===== config.mk =====
export PLATFORM = ihp-sg13g2
export DESIGN_NAME = rs232_cmd_parser_flat
export DESIGN_NICKNAME = d
export VERILOG_FILES = /design/src/rtl/rs232_cmd_parser_pkg.sv /design/src/rtl/rs232_cmd_parser_if.sv /design/src/rtl/rs232_cmd_parser_hex_acc.sv /design/src/rtl/rs232_cmd_parser.sv /design/src/flat_wrapper.sv
export SDC_FILE = /design/constraint.sdc
export NUM_CORES = 1
export LEC_CHECK = 0
export BUFFER_PORTS_ARGS = -buffer_cell sg13g2_buf_2
export CORE_MARGIN = 18
export CORE_UTILIZATION = 57
export CTS_BUF_LIST = sg13g2_buf_8
export DETAILED_ROUTE_END_ITERATION = 7
export GPL_TIMING_DRIVEN = 0
export PLACE_DENSITY_LB_ADDON = 0.12
export SYNTH_ARGS = -nofsm -noshare
export SYNTH_HDL_FRONTEND = slang
export SYNTH_SLANG_ARGS = --single-unit

===== constraint.sdc =====
create_clock -name clk -period 1.8 [get_ports clk]
set_input_delay 0.18 -clock clk [delete_from_list [all_inputs] [get_ports clk]]
set_output_delay 0.18 -clock clk [all_outputs]
set_load 0.01 [all_outputs]

===== src/rtl/rs232_cmd_parser_pkg.sv =====
// rtl/rs232_cmd_parser_pkg.sv - shared FSM states, ASCII constants and hex decode for the command parser
package rs232_cmd_parser_pkg;

    typedef enum logic [2:0] {
        IDLE  = 3'd0,
        ADDR  = 3'd1,
        DATA  = 3'd2,
        ISSUE = 3'd3,
        ERR   = 3'd4
    } cmd_state_t;

    localparam logic [7:0] CH_CR = 8'h0D;
    localparam logic [7:0] CH_LF = 8'h0A;
    localparam logic [7:0] CH_SP = 8'h20;

    // Returns {valid, nibble}; letters A-F/a-f share low nibble 1..6, hence the +9.
    function automatic logic [4:0] hex2nib(input logic [7:0] c);
        if (c >= 8'h30 && c <= 8'h39)
            return {1'b1, c[3:0]};
        else if ((c >= 8'h41 && c <= 8'h46) || (c >= 8'h61 && c <= 8'h66))
            return {1'b1, c[3:0] + 4'd9};
        else
            return 5'd0;
    endfunction

endpackage


===== src/rtl/rs232_cmd_parser_if.sv =====
// rtl/rs232_cmd_parser_if.sv - byte-in / command-out bundle for the parser; echo signals under RS232_CMD_ECHO_EN
interface rs232_cmd_parser_if #(
    parameter int ADDR_W = 8,
    parameter int DATA_W = 32
);
    logic              rx_val;
    logic [7:0]        rx_bits;
    logic              rx_error;
    logic              cmd_val;
    logic              cmd_ready;
    logic              cmd_we;
    logic [ADDR_W-1:0] cmd_addr;
    logic [DATA_W-1:0] cmd_data;
    logic              parse_err;
    logic              overrun;
    logic              ovr_clr;
`ifdef RS232_CMD_ECHO_EN
    logic              echo_val;
    logic [7:0]        echo_bits;
`endif

    modport master (
        output rx_val, rx_bits, rx_error, cmd_ready, ovr_clr,
        input  cmd_val, cmd_we, cmd_addr, cmd_data, parse_err, overrun
`ifdef RS232_CMD_ECHO_EN
        , input echo_val, echo_bits
`endif
    );

    modport slave (
        input  rx_val, rx_bits, rx_error, cmd_ready, ovr_clr,
        output cmd_val, cmd_we, cmd_addr, cmd_data, parse_err, overrun
`ifdef RS232_CMD_ECHO_EN
        , output echo_val, echo_bits
`endif
    );

endinterface


===== src/rtl/rs232_cmd_parser_hex_acc.sv =====
// rtl/rs232_cmd_parser_hex_acc.sv - rs232_hex_acc: MSB-first hex digit accumulator with digit count and full flag
module rs232_hex_acc #(
    parameter int  W  = 8,
    localparam int CW = $clog2(W/4 + 1)
) (
    input  logic          clk,
    input  logic          rst_n,
    input  logic          i_clr,
    input  logic          i_shift,
    input  logic [3:0]    i_nib,
    output logic [W-1:0]  o_value,
    output logic [CW-1:0] o_count,
    output logic          o_ovf
);
    logic [W-1:0]  r_value;
    logic [CW-1:0] r_count;

    // o_ovf means one more digit would not fit; the parser rejects it rather than wrapping.
    assign o_ovf   = (r_count == CW'(W/4));
    assign o_value = r_value;
    assign o_count = r_count;

    always_ff @(posedge clk or negedge rst_n) begin
        if (!rst_n) begin
            r_value <= '0;
            r_count <= '0;
        end else if (i_clr) begin
            r_value <= '0;
            r_count <= '0;
        end else if (i_shift && !o_ovf) begin
            r_value <= (r_value << 4) | W'(i_nib);
            r_count <= r_count + 1'b1;
        end
    end

endmodule


===== src/rtl/rs232_cmd_parser.sv =====
// rtl/rs232_cmd_parser.sv - ASCII hex R/W line parser feeding a valid/ready command port; echo under RS232_CMD_ECHO_EN
module rs232_cmd_parser #(
    parameter int ADDR_W = 8,
    parameter int DATA_W = 32
) (
    input  logic              clk,
    input  logic              rst,
    rs232_cmd_parser_if.slave bus
);
    import rs232_cmd_parser_pkg::*;

    localparam int ACW = $clog2(ADDR_W/4 + 1);
    localparam int DCW = $clog2(DATA_W/4 + 1);

    cmd_state_t        r_state, w_next;
    logic              r_cmd_val, r_cmd_we, r_parse_err, r_overrun;
    logic              w_clr, w_addr_shift, w_data_shift, w_we_load, w_we_val;
    logic              w_err, w_ovr_set, w_idle_eval;
    logic [4:0]        w_hex;
    logic              w_is_term, w_is_sp;
    logic [ADDR_W-1:0] w_addr_val;
    logic [DATA_W-1:0] w_data_val;
    logic [ACW-1:0]    w_addr_cnt;
    logic [DCW-1:0]    w_data_cnt;
    logic              w_addr_ovf, w_data_ovf;

    assign w_hex     = hex2nib(bus.rx_bits);
    assign w_is_term = (bus.rx_bits == CH_CR) || (bus.rx_bits == CH_LF);
    assign w_is_sp   = (bus.rx_bits == CH_SP);

    rs232_hex_acc #(.W(ADDR_W)) u_addr_acc (
        .clk(clk), .rst_n(rst), .i_clr(w_clr), .i_shift(w_addr_shift), .i_nib(w_hex[3:0]),
        .o_value(w_addr_val), .o_count(w_addr_cnt), .o_ovf(w_addr_ovf)
    );

    rs232_hex_acc #(.W(DATA_W)) u_data_acc (
        .clk(clk), .rst_n(rst), .i_clr(w_clr), .i_shift(w_data_shift), .i_nib(w_hex[3:0]),
        .o_value(w_data_val), .o_count(w_data_cnt), .o_ovf(w_data_ovf)
    );

    always_ff @(posedge clk or negedge rst) begin
        if (!rst) begin
            r_state     <= IDLE;
            r_cmd_val   <= 1'b0;
            r_cmd_we    <= 1'b0;
            r_parse_err <= 1'b0;
            r_overrun   <= 1'b0;
        end else begin
            r_state     <= w_next;
            r_cmd_val   <= (w_next == ISSUE);
            r_parse_err <= w_err;
            if (w_we_load)
                r_cmd_we <= w_we_val;
            if (w_ovr_set)
                r_overrun <= 1'b1;
            else if (bus.ovr_clr)
                r_overrun <= 1'b0;
        end
    end

    always_comb begin
        w_next       = r_state;
        w_clr        = 1'b0;
        w_addr_shift = 1'b0;
        w_data_shift = 1'b0;
        w_we_load    = 1'b0;
        w_we_val     = 1'b0;
        w_err        = 1'b0;
        w_ovr_set    = 1'b0;
        w_idle_eval  = 1'b0;
        if (bus.rx_error && r_state != ISSUE) begin
            w_next = ERR;
            w_err  = 1'b1;
        end else begin
            case (r_state)
                IDLE: w_idle_eval = bus.rx_val;
                ADDR: if (bus.rx_val) begin
                    if (w_hex[4] && !w_addr_ovf)
                        w_addr_shift = 1'b1;
                    else if (w_is_sp && |w_addr_cnt && r_cmd_we)
                        w_next = DATA;
                    else if (w_is_term && |w_addr_cnt && !r_cmd_we)
                        w_next = ISSUE;
                    else begin
                        w_next = ERR;
                        w_err  = 1'b1;
                    end
                end
                DATA: if (bus.rx_val) begin
                    if (w_hex[4] && !w_data_ovf)
                        w_data_shift = 1'b1;
                    else if (w_is_term && |w_data_cnt)
                        w_next = ISSUE;
                    else begin
                        w_next = ERR;
                        w_err  = 1'b1;
                    end
                end
                // A byte in the handshake cycle is parsed as the start of the next line.
                ISSUE: begin
                    w_ovr_set = bus.rx_error || (bus.rx_val && !bus.cmd_ready);
                    if (bus.cmd_ready) begin
                        w_next      = IDLE;
                        w_idle_eval = bus.rx_val && !bus.rx_error;
                    end
                end
                ERR: if (bus.rx_val && w_is_term) w_next = IDLE;
                default: w_next = IDLE;
            endcase
            if (w_idle_eval) begin
                if (bus.rx_bits == "W" || bus.rx_bits == "w" ||
                    bus.rx_bits == "R" || bus.rx_bits == "r") begin
                    w_next    = ADDR;
                    w_clr     = 1'b1;
                    w_we_load = 1'b1;
                    w_we_val  = (bus.rx_bits == "W" || bus.rx_bits == "w");
                end else if (!(w_is_term || w_is_sp)) begin
                    w_next = ERR;
                    w_err  = 1'b1;
                end
            end
        end
    end

    assign bus.cmd_val   = r_cmd_val;
    assign bus.cmd_we    = r_cmd_we;
    assign bus.cmd_addr  = w_addr_val;
    assign bus.cmd_data  = w_data_val;
    assign bus.parse_err = r_parse_err;
    assign bus.overrun   = r_overrun;

`ifdef RS232_CMD_ECHO_EN
    logic       w_accept;
    logic       r_echo_val, r_lf_pend, r_hold_val;
    logic [7:0] r_echo_bits, r_hold_bits;

    assign w_accept = bus.rx_val && !bus.rx_error && !(r_state == ISSUE && !bus.cmd_ready);

    // The LF inserted after CR takes one slot; a byte colliding with it waits in r_hold.
    always_ff @(posedge clk or negedge rst) begin
        if (!rst) begin
            r_echo_val  <= 1'b0;
            r_echo_bits <= 8'h00;
            r_lf_pend   <= 1'b0;
            r_hold_val  <= 1'b0;
            r_hold_bits <= 8'h00;
        end else if (r_lf_pend) begin
            r_echo_val  <= 1'b1;
            r_echo_bits <= CH_LF;
            r_lf_pend   <= 1'b0;
            if (w_accept) begin
                r_hold_val  <= 1'b1;
                r_hold_bits <= bus.rx_bits;
            end
        end else if (r_hold_val) begin
            r_echo_val  <= 1'b1;
            r_echo_bits <= r_hold_bits;
            r_lf_pend   <= (r_hold_bits == CH_CR);
            r_hold_val  <= w_accept;
            if (w_accept)
                r_hold_bits <= bus.rx_bits;
        end else if (w_accept) begin
            r_echo_val  <= 1'b1;
            r_echo_bits <= bus.rx_bits;
            r_lf_pend   <= (bus.rx_bits == CH_CR);
        end else begin
            r_echo_val  <= 1'b0;
        end
    end

    assign bus.echo_val  = r_echo_val;
    assign bus.echo_bits = r_echo_bits;
`endif

endmodule

===== src/flat_wrapper.sv =====
// flat-port wrapper written by rule: the top's interface ports become plain ports
module rs232_cmd_parser_flat import rs232_cmd_parser_pkg::*;
#(
    parameter int ADDR_W = 8,
    parameter int DATA_W = 32
)
  (clk, rst, bus_rx_val, bus_rx_bits, bus_rx_error, bus_cmd_ready, bus_ovr_clr, bus_cmd_val, bus_cmd_we, bus_cmd_addr, bus_cmd_data, bus_parse_err, bus_overrun);
  rs232_cmd_parser_if #(.ADDR_W(ADDR_W), .DATA_W(DATA_W)) bus_i ();
  input  logic clk;
  input  logic rst;
  input wire logic [$bits(bus_i.rx_val)-1:0] bus_rx_val;
  input wire logic [$bits(bus_i.rx_bits)-1:0] bus_rx_bits;
  input wire logic [$bits(bus_i.rx_error)-1:0] bus_rx_error;
  input wire logic [$bits(bus_i.cmd_ready)-1:0] bus_cmd_ready;
  input wire logic [$bits(bus_i.ovr_clr)-1:0] bus_ovr_clr;
  output wire logic [$bits(bus_i.cmd_val)-1:0] bus_cmd_val;
  output wire logic [$bits(bus_i.cmd_we)-1:0] bus_cmd_we;
  output wire logic [$bits(bus_i.cmd_addr)-1:0] bus_cmd_addr;
  output wire logic [$bits(bus_i.cmd_data)-1:0] bus_cmd_data;
  output wire logic [$bits(bus_i.parse_err)-1:0] bus_parse_err;
  output wire logic [$bits(bus_i.overrun)-1:0] bus_overrun;
  assign bus_i.rx_val = bus_rx_val;
  assign bus_i.rx_bits = bus_rx_bits;
  assign bus_i.rx_error = bus_rx_error;
  assign bus_i.cmd_ready = bus_cmd_ready;
  assign bus_i.ovr_clr = bus_ovr_clr;
  assign bus_cmd_val = bus_i.cmd_val;
  assign bus_cmd_we = bus_i.cmd_we;
  assign bus_cmd_addr = bus_i.cmd_addr;
  assign bus_cmd_data = bus_i.cmd_data;
  assign bus_parse_err = bus_i.parse_err;
  assign bus_overrun = bus_i.overrun;
  rs232_cmd_parser #(.ADDR_W(ADDR_W), .DATA_W(DATA_W)) u_core (.clk(clk), .rst(rst), .bus(bus_i));
endmodule

==> results of run 1 <==
sequential cells by signal (all words and copies together) (netlist names):
| register | cells |
|---|---|
| u_core.u_data_acc.o_value | 32 |
| u_core.bus.overrun | 1 |
| u_core.u_addr_acc.o_count | 2 |
| u_core.r_state | 3 |
| u_core.bus.parse_err | 1 |
| u_core.u_data_acc.o_count | 4 |
| u_core.bus.cmd_we | 1 |
| u_core.u_addr_acc.o_value | 8 |
| u_core.bus.cmd_val | 1 |
final timing paths:
path / from / endpoint / cells after the start
setup / recovery: bus_rx_bits[1] / u_core.u_data_acc.o_count[0] / 14
hold / removal: bus_ovr_clr / u_core.bus.overrun / 3
setup reg to reg: u_core.u_data_acc.o_count[0] / u_core.u_addr_acc.o_value[4] / 11
hold reg to reg: u_core.u_data_acc.o_value[30] / u_core.u_data_acc.o_value[30] / 2
max in group asynchronous: rst / u_core.u_data_acc.o_value[27] / 5
min in group asynchronous: rst / u_core.u_data_acc.o_value[26] / 2
through the flow:
stage	TNS (ps)	util (%)	instance area [um2]	hold slack [ps]	cells
after CTS	0	70.3	5970	202	410
after floorplan	0	-	5050	277	317
after detailed placement	-2690	67.6	5740	289	398
after global placement	0	65.4	5560	281	373
after global routing	0	70.5	5990	213	411
final	0	70.5	5990	206	411
repair_timing:
action / CTS / global route
resized for setup: 2 / 3
pin swaps: 0 / 3
setup endpoints to repair: 8 / 22
setup buffers: 0 / 1
routing by layer:
metal / part of all wire, % / global-route usage, % / wire length, um
Metal5: 0 / 0 / 0
Metal4: 2.9 / 0.193 / 290
Metal3: 43 / 12.0 / 4330
Metal2: 54 / 21.8 / 5350
logic make-up after synthesis:
logic type	synth area share, %
simple gates	28.7
compound gates	10.5
flops	51.4
buf+inv	5.14
xor+xnor	2.01
mux	2.16
cell usage after synthesis, types with 5 or more instances:
| library cell | number | area share (%) |
|---|---|---|
| nand2_1 | 66 | 9.5 |
| dfrbpq_1 | 53 | 51 |
| a21oi_1 | 34 | 6.1 |
| nor2_1 | 29 | 4.2 |
| nor3_1 | 15 | 2.7 |
| nor2b_1 | 12 | 2.2 |
| buf_2 | 10 | 1.8 |
| nand3_1 | 10 | 1.8 |
| o21ai_1 | 10 | 1.8 |
| nand4_1 | 7 | 1.5 |
| and2_1 | 6 | 1.1 |
| inv_1 | 6 | 0.65 |
| mux2_1 | 6 | 2.2 |
| nand2b_1 | 6 | 1.1 |
| a21o_1 | 5 | 1.3 |
| buf_1 | 5 | 0.72 |
power breakdown:
| group | internal (uW) | total [uW] | switching [uW] |
|---|---|---|---|
| Sequential | 1580 | 1590 | 0.896 |
| Combinational | 28.1 | 74.6 | 46.5 |
| Clock | 373 | 651 | 278 |
| Total | 1990 | 2310 | 325 |
layout make-up:
type	count	area share (%)
plain buffers	20	3.79
clock buffers	9	3.55
clock inverters	3	0.273
inverters	6	0.546
multi-input cells	238	36.6
flip-flops and latches	53	43.4
repair buffers	82	11.9
critical path: cells and delay by family:
| family | cells | cell delay, ps |
|---|---|---|
| and+or+nand+nor | 3 | 310 |
| buffers and inverters | 8 | 790 |
| AOI/OAI and AO/OA | 3 | 470 |
==> results.json, run 1 <==
{
  "drcViolationCount": 0,
  "cp_common_cell": "buf_2",
  "io_buffers": 56,
  "setup_viol": 0,
  "clk_latency_ps": 170,
  "crit_slowest_cell": "a22oi_1",
  "synth_cells": 317,
  "synth_area_mm2": 0.00505,
  "drt_iter0_drc": 169,
  "ios": 58,
  "worstPathArrival_ps": 1760,
  "p_per_area_mw_per_mm2": 386,
  "grt_pass1_wl_um": 15900,
  "grt-ovfl-total": 0,
  "drv_fanout": 0,
  "grt_usage_pct": 8.18,
  "syn2layout_area_growth_pct": 18.6,
  "yosys_most_used_dff": "dfrbpq_1",
  "drtPass1Iterations": 4,
  "fp.dieArea_mm2": 0.0169,
  "dp_slack_ps": -292,
  "yosysSeqAreaShare_pct": 51.4,
  "status": "completed",
  "fin_skew_ps": 2.68,
  "end_kind": "flip-flop",
  "synth_warnings": 1,
  "min_period_over_period_pct": 94.5,
  "synth_fp_nets": 331,
  "rsz0062_at_grt": "no",
  "hold_viol": 0,
  "final.min_clock_period_ps": 1700,
  "drive_gt1_share_pct": 20.9,
  "cts_root_buffer": "buf_8",
  "crit_fanout": 8,
  "worst_path_largest_cell_delay_ps": 190,
  "wl_per_cell_um": 24.3,
  "worstSetupPathType": "input port to flip-flop",
  "finalWorstSetupSlack_ps": 98.7,
  "critical_path.startpoint_type": "input port",
  "grt_max_degree": 9,
  "holdBufCountCts": 0,
  "avgSynthCellArea_um2": 15.9,
  "die_h_um": 130,
  "holdCritPathClass": "input port to flip-flop",
  "max-vdd-ir-drop_v": 0.00430,
  "clkSinkCount": 53,
  "max-slew-margin-rel_pct": 90.2,
  "cp.required_ps": 1860,
  "leakage_uw": 0.192,
  "total_power_uw": 2310,
  "clkTransAtPathRegs_ps": 30,
  "antenna_found_initial": 0,
  "final_cell_mix": "69 x buf_2, 66 x nand2_1, 53 x dfrbpq_1",
  "cts_tree": "done",
  "viasPerCell": 6.01,
  "place_congestion": 0.503,
  "rrSetupSlack_ps": 220,
  "core-area_mm2": 0.00849,
  "numCtsBuffers": 9,
  "die_width_um": 130,
  "worst_pin_slew_ps": 246,
  "slew_viol_final": 0,
  "grt_pass1_vias": 2494,
  "htreeDepth": 3,
  "postRouteAntennaNets": 0,
  "layout.nets": 424,
  "dp_hpwl_um": 7820,
  "routed_wl_um": 9970,
  "cts_max_path_buffers": 2,
  "num_rows": 24,
  "final_common_cell": "buf_2",
  "well_tap_count": 0,
  "n_antenna_cell": 0,
  "path_cells": "buf_2 -> buf_2 -> buf_2 -> nand3_1 -> nand4_1 -> a22oi_1 -> a221oi_1 -> a221oi_1 -> buf_2 -> buf_8 -> buf_4 -> buf_8 -> buf_2 -> nor2_1",
  "synth.distinct_cells": 29,
  "via_count": 2472,
  "multi_input_area_mm2": 0.00219,
  "timing.fmax_mhz": 588,
  "seqCellArea_mm2": 0.00260,
  "fill_cells": 406,
  "yosys_register_bits": 53,
  "initial_utilization_pct": 59.4,
  "drv_cap": 0
}
(Power assumes the default switching activity.)
==> run 2: changes to the inputs <==
--- a/config.mk
+++ b/config.mk
@@ -9,9 +9,11 @@
 export CORE_MARGIN = 18
 export CORE_UTILIZATION = 57
 export CTS_BUF_LIST = sg13g2_buf_8
+export CTS_CLUSTER_SIZE = 8
 export DETAILED_ROUTE_END_ITERATION = 7
 export GPL_TIMING_DRIVEN = 0
 export PLACE_DENSITY_LB_ADDON = 0.12
 export SYNTH_ARGS = -nofsm -noshare
 export SYNTH_HDL_FRONTEND = slang
+export SYNTH_HIERARCHICAL = 1
 export SYNTH_SLANG_ARGS = --single-unit
==> run 2 against run 1 <==
Compared with the run above:
- first-iteration DRC count decreased by 27%
- global-route usage down 0.64 points
- non-clock buffer count fell by 12
- flip-flop and latch count stayed put
- sequential power barely moved
- total power decreased by 0.39%
- cell count decreased by 9.5%
- worst setup slack got worse by 41 ps
- die area is 1.9% higher
- register-to-register slack lost 50 ps
- largest power group unchanged
- clock skew is essentially flat
==> results.json, run 2 <==
{
  "status": "completed",
  "p_clk_share_pct": 28.0,
  "fin_cells": 372,
  "rr_worst_depth": 10,
  "yosys_most_used_dff": "dfrbpq_1",
  "drv_cap": 0,
  "max-vdd-ir-drop_v": 0.00319,
  "htreeDepth": 3,
  "worst_path_largest_cell_delay_ps": 260,
  "worstPathArrival_ps": 1800,
  "cp.required_ps": 1850,
  "timing.fmax_mhz": 574,
  "leakage_uw": 0.195,
  "numCtsBuffers": 9,
  "wl_per_cell_um": 24.7,
  "grt_pass1_vias": 2310,
  "route.metal4.wl_um": 159,
  "clkSinkCount": 53,
  "num_rows": 24,
  "clk_latency_ps": 170,
  "synth_comb_area_leader": "simple AND/OR/NAND/NOR gates",
  "antenna_found_initial": 0,
  "grt_max_degree": 9,
  "worst_pin_slew_ps": 349,
  "synth-simple-area-share_pct": 23.7,
  "yosys_register_bits": 53,
  "ios": 58,
  "drt_iter0_drc": 123,
  "worstSetupPathType": "input port to flip-flop",
  "yosysSeqAreaShare_pct": 50.1,
  "path_cells": "buf_4 -> buf_1 -> o21ai_1 -> and4_2 -> o21ai_1 -> nor3_2 -> inv_1 -> a21oi_2 -> buf_8 -> buf_2 -> mux2_1",
  "synth.most_common_cell": "nor2b_1",
  "cts_max_path_buffers": 2,
  "synth_top_area_cell": "dfrbpq_1",
  "p_switching_uw": 315,
  "layout.nets": 385,
  "holdCritPathClass": "input port to flip-flop",
  "crit_slowest_cell": "and4_2",
  "synth_warnings": 6,
  "well_tap_count": 0,
  "endpoint": "u_core/u_data_acc/o_value[16]",
  "io_buffers": 54,
  "p_per_area_mw_per_mm2": 379,
  "synth_mux_area_share_pct": 14.5,
  "synth_cells": 284,
  "yosys.area.top_type_share_pct": 50.1,
  "final_core_util_pct": 70.4,
  "synth_fp_nets": 298,
  "drcViolationCount": 0,
  "final_cell_mix": "58 x buf_2, 58 x nor2b_1, 53 x dfrbpq_1",
  "critical_path.startpoint_type": "input port",
  "wl_metal2_um": 5040,
  "routed_wl_um": 9180,
  "synth.distinct_cells": 34,
  "drive_gt1_share_pct": 23.4,
  "cp_common_cell": "o21ai_1",
  "cts_root_buffer": "buf_8",
  "setup_viol": 0,
  "rrSetupSlack_ps": 170,
  "initial_utilization_pct": 60.1,
  "largest_register_ffs": 32,
  "p_int_uw": 1990,
  "seqPwrFrac_pct": 69.0,
  "total_power_uw": 2300,
  "netlist_top_cells_area": "dfrbpq_1 50%, mux2_1 13%, nor2b_1 10%",
  "r2r-end": "u_core/u_data_acc/o_value[10]",
  "crit_fanout": 8,
  "die_h_um": 131,
  "min_period_over_period_pct": 96.8,
  "fp.dieArea_mm2": 0.0172,
  "fin_skew_ps": 2.21,
  "metal3_wirelength_um": 3980,
  "combPwrFrac_pct": 3.1,
  "place_congestion": 0.482,
  "dpl.cell_count": 358,
  "synth_compound_area_share_pct": 5.85,
  "avgSynthCellArea_um2": 18.2,
  "end_kind": "flip-flop",
  "die_width_um": 131,
  "holdBufCountCts": 0,
  "hold_viol": 0,
  "syn2layout_area_growth_pct": 17.3,
  "grt_usage_pct": 7.53,
  "grt-ovfl-total": 0,
  "final.min_clock_period_ps": 1740,
  "n_antenna_cell": 0,
  "synth_area_mm2": 0.00518,
  "slew_viol_final": 0,
  "synthXorXnorAreaFrac_pct": 1.12,
  "crit_start": "bus_rx_bits[1]",
  "drtPass1Iterations": 4,
  "drv_fanout": 0,
  "max-slew-margin-rel_pct": 86.1,
  "holdWs_ps": 151,
  "clkTransAtPathRegs_ps": 30,
  "via_count": 2207,
  "grt_pass1_wl_um": 14600,
  "cts_tree": "done",
  "synth_common_cells": "58 x nor2b_1, 53 x dfrbpq_1, 38 x mux2_1",
  "postRouteAntennaNets": 0,
  "core-area_mm2": 0.00862,
  "viasPerCell": 5.93,
  "dp_hpwl_um": 7280,
  "rr_startpoint": "u_core/r_state[2]",
  "swShare_pct": 13.7
}
[run 2: changes by cell type after synthesis, sizes merged, moves of 9 or more]
cell	before	now
a21oi	34	7
mux2	6	41
nand2	66	17
nor2	29	19
nor2b	14	61
nor3	15	6
[run 2: power groups by stage]
stage	Clock (uW)	Combinational, uW	Sequential, uW
2_1_floorplan	0	31.2	1600
3_3_place_gp	0	63.4	1600
3_5_place_dp	0	70.8	1600
4_1_cts	655	71.2	1590
5_1_grt	697	78.3	1590
6_report	644	71.3	1590
[run 2: cells by family after synthesis]
family,Yosys count
AOI/OAI and AO/OA,29
and+or+nand+nor,134
buffers and inverters,23
DFF,53
muxes,41
xor gates and xnor gates,4
[run 2: worst max-delay path: cells and delay by family]
kind / cells / cell delay (ps)
mux: 1 / 190
buf+inv: 5 / 540
simple gates: 2 / 410
compound gates: 3 / 480
[run 2: how the worst min path moves through the flow]
stage | slack (ps) | end | from | cells after the start
3_5_place_dp | 280 | u_core/bus.overrun | u_core/bus.overrun | 2
3_3_place_gp | 280 | u_core/bus.overrun | u_core/bus.overrun | 2
4_1_cts | 140 | u_core/bus.overrun | bus_ovr_clr | 2
2_1_floorplan | 260 | u_core/bus.overrun | bus_ovr_clr | 1
5_1_grt | 150 | u_core/bus.overrun | bus_ovr_clr | 2
6_report | 150 | u_core/bus.overrun | bus_ovr_clr | 2
[run 2: through the flow]
stage / worst slack, ps / instance area [um2] / TNS, ps
2_1_floorplan: 285 / 5180 / 0
6_report: 57.6 / 6070 / 0
4_1_cts: 13.4 / 6060 / 0
3_3_place_gp: 21.2 / 5670 / 0
3_5_place_dp: -329 / 5810 / -8170
5_1_grt: -1.15 / 6070 / -1.29
[run 2: area by class of cell]
cell class	count	area (um2)
inverters	9	50.8
multi-input cells	208	2340
fillers	415	2550
repair buffers	76	657
plain buffers	14	198
clock inverters	3	16.3
clock buffers	9	212
flip-flops and latches	53	2600
[run 2: timing repair]
item	in CTS	in global routing
gates resized for setup	2	4
setup endpoints to repair	24	29
setup buffers	1	1
[run 2: metal layers]
metal / track usage (%) / up-vias / share of wire, %
Metal3: 11.5 / 37 / 43
Metal2: 19.6 / 991 / 55
Metal5: 0 / - / 0
Metal1: - / 1179 / -
Metal4: 0 / 0 / 1.7
==> run 3: changes to the inputs <==
--- a/config.mk
+++ b/config.mk
@@ -9,9 +9,11 @@
 export CORE_MARGIN = 18
 export CORE_UTILIZATION = 57
 export CTS_BUF_LIST = sg13g2_buf_8
+export CTS_CLUSTER_DIAMETER = 200
 export CTS_CLUSTER_SIZE = 8
 export DETAILED_ROUTE_END_ITERATION = 7
 export GPL_TIMING_DRIVEN = 0
+export HOLD_SLACK_MARGIN = 0.02
 export PLACE_DENSITY_LB_ADDON = 0.12
 export SYNTH_ARGS = -nofsm -noshare
 export SYNTH_HDL_FRONTEND = slang
==> constraint.sdc (replaced) <==
create_clock -name clk -period 1.71 [get_ports clk]
set_input_delay 0.171 -clock clk [delete_from_list [all_inputs] [get_ports clk]]
set_output_delay 0.171 -clock clk [all_outputs]
set_load 0.01 [all_outputs]
==> run 3 against run 2 <==
Compared with the run above:
- via count increased by 1.4%
- core utilization is 0.59 points higher
- first-iteration DRC count shrank 0.81%
- clock power up 5.1%
- non-clock buffer count is 4 higher
- global-route usage stayed put
- largest cell class unchanged
- largest power group unchanged
==> results.json, run 3 (same netlist as run 2, synthesis figures left out) <==
{
  "leakage_uw": 0.194,
  "ios": 58,
  "io_buffers": 54,
  "route.metal4.wl_um": 189,
  "antenna_found_initial": 0,
  "layout.nets": 389,
  "max-slew-margin-rel_pct": 86.0,
  "worstSetupPathType": "input port to flip-flop",
  "num_rows": 24,
  "holdWs_ps": 142,
  "die_width_um": 131,
  "grt_pass1_wl_um": 14600,
  "fin_tns_setup_ps": 0,
  "setup_viol": 0,
  "final_cell_mix": "58 x nor2b_1, 56 x buf_2, 53 x dfrbpq_1",
  "largest_register_ffs": 32,
  "place_congestion": 0.482,
  "wl_metal2_um": 5030,
  "core-area_mm2": 0.00862,
  "critical_path.startpoint_type": "input port",
  "grt_max_degree": 9,
  "postRouteAntennaNets": 0,
  "p_per_area_mw_per_mm2": 396,
  "drtPass1Iterations": 5,
  "clk_latency_ps": 170,
  "slew_viol_final": 0,
  "fp.dieArea_mm2": 0.0172,
  "grt-ovfl-total": 0,
  "holdCritPathClass": "input port to flip-flop",
  "numCtsBuffers": 9,
  "fin_skew_ps": 2.20,
  "end_kind": "flip-flop",
  "drive_gt1_share_pct": 23.7,
  "worst_pin_slew_ps": 351,
  "metal3_wirelength_um": 4010,
  "cts_root_buffer": "buf_8",
  "die_h_um": 131,
  "max-vdd-ir-drop_v": 0.00327,
  "hold_viol": 0,
  "final_common_cell": "nor2b_1",
  "routed_wl_um": 9230,
  "timing.fmax_mhz": 602,
  "drcViolationCount": 0,
  "syn2layout_area_growth_pct": 18.3,
  "grt_usage_pct": 7.53,
  "clkTransAtPathRegs_ps": 30,
  "htreeDepth": 3,
  "final.min_clock_period_ps": 1660,
  "grt_pass1_vias": 2310,
  "cts_max_path_buffers": 2,
  "cp.required_ps": 1770,
  "drt_iter0_drc": 122,
  "initial_utilization_pct": 60.1,
  "min_period_over_period_pct": 97.1,
  "worstPathArrival_ps": 1720,
  "wl_per_cell_um": 24.5,
  "crit_fanout": 8,
  "n_antenna_cell": 0,
  "via_count": 2239,
  "dp_hpwl_um": 7280,
  "cts_tree": "done",
  "drv_fanout": 0,
  "status": "completed",
  "viasPerCell": 5.95,
  "clkSinkCount": 53,
  "drv_cap": 0,
  "well_tap_count": 0
}
-- run 3: where the power goes --
group	internal (uW)	switching, uW
clock	392	285
sequential	1670	0.521
combinational	29.8	46.0
-- run 3: layer usage --
layer	vias up	track usage (%)	share of wire, %
Metal1	1188	-	-
Metal2	1002	19.6	55
Metal3	49	11.5	43
Metal4	0	0	2.0
Metal5	-	0	0
-- run 3: critical path: stages --
cell,delay [ps]
buf_8,60
buf_1,130
o21ai_1,190
and4_2,250
o21ai_1,120
nor3_2,140
inv_1,70
a21oi_2,160
buf_8,130
buf_4,130
mux2_1,170
-- run 3: what timing repair did --
action	CTS	global route
gates resized for setup	5	6
cloned	0	0
pin swaps	0	3
setup endpoints to repair	25	40
setup buffers	1	5
hold buffers	0	0
-- run 3: final timing paths --
kind	startpoint	endpoint	slack, ps	cells after the start
hold / removal	bus_ovr_clr	u_core/bus.overrun	140	2
setup reg to reg	u_core/r_state[0]	u_core/u_data_acc/o_value[18]	150	9
min in group asynchronous	rst	u_core/u_data_acc/o_count[0]	330	2
setup / recovery	bus_rx_bits[2]	u_core/u_data_acc/o_value[1]	50	11
hold reg to reg	u_core/bus.overrun	u_core/bus.overrun	290	2
max in group asynchronous	rst	u_core/u_data_acc/o_value[25]	970	3
-- run 3: through the flow --
stage	cells	area, um2	setup WS [ps]	power, uW	utilization, %
6_report	376	6120	49.1	2420	71.0
5_1_grt	376	6120	-3.33	2490	71.0
4_1_cts	371	6060	15.0	2430	70.3
3_5_place_dp	358	5810	-410	1760	67.4
3_3_place_gp	338	5670	-59.8	1750	65.7
2_1_floorplan	284	5180	204	1720	-
-- run 3: area by class of cell --
| type | instances | area [um2] |
|---|---|---|
| Inverter | 9 | 50.8 |
| Sequential cell | 53 | 2600 |
| Clock inverter | 3 | 16.3 |
| Clock buffer | 9 | 212 |
| Buffer | 14 | 198 |
| Multi-Input combinational cell | 208 | 2350 |
| Fill cell | 406 | 2500 |
| Timing Repair Buffer | 80 | 704 |
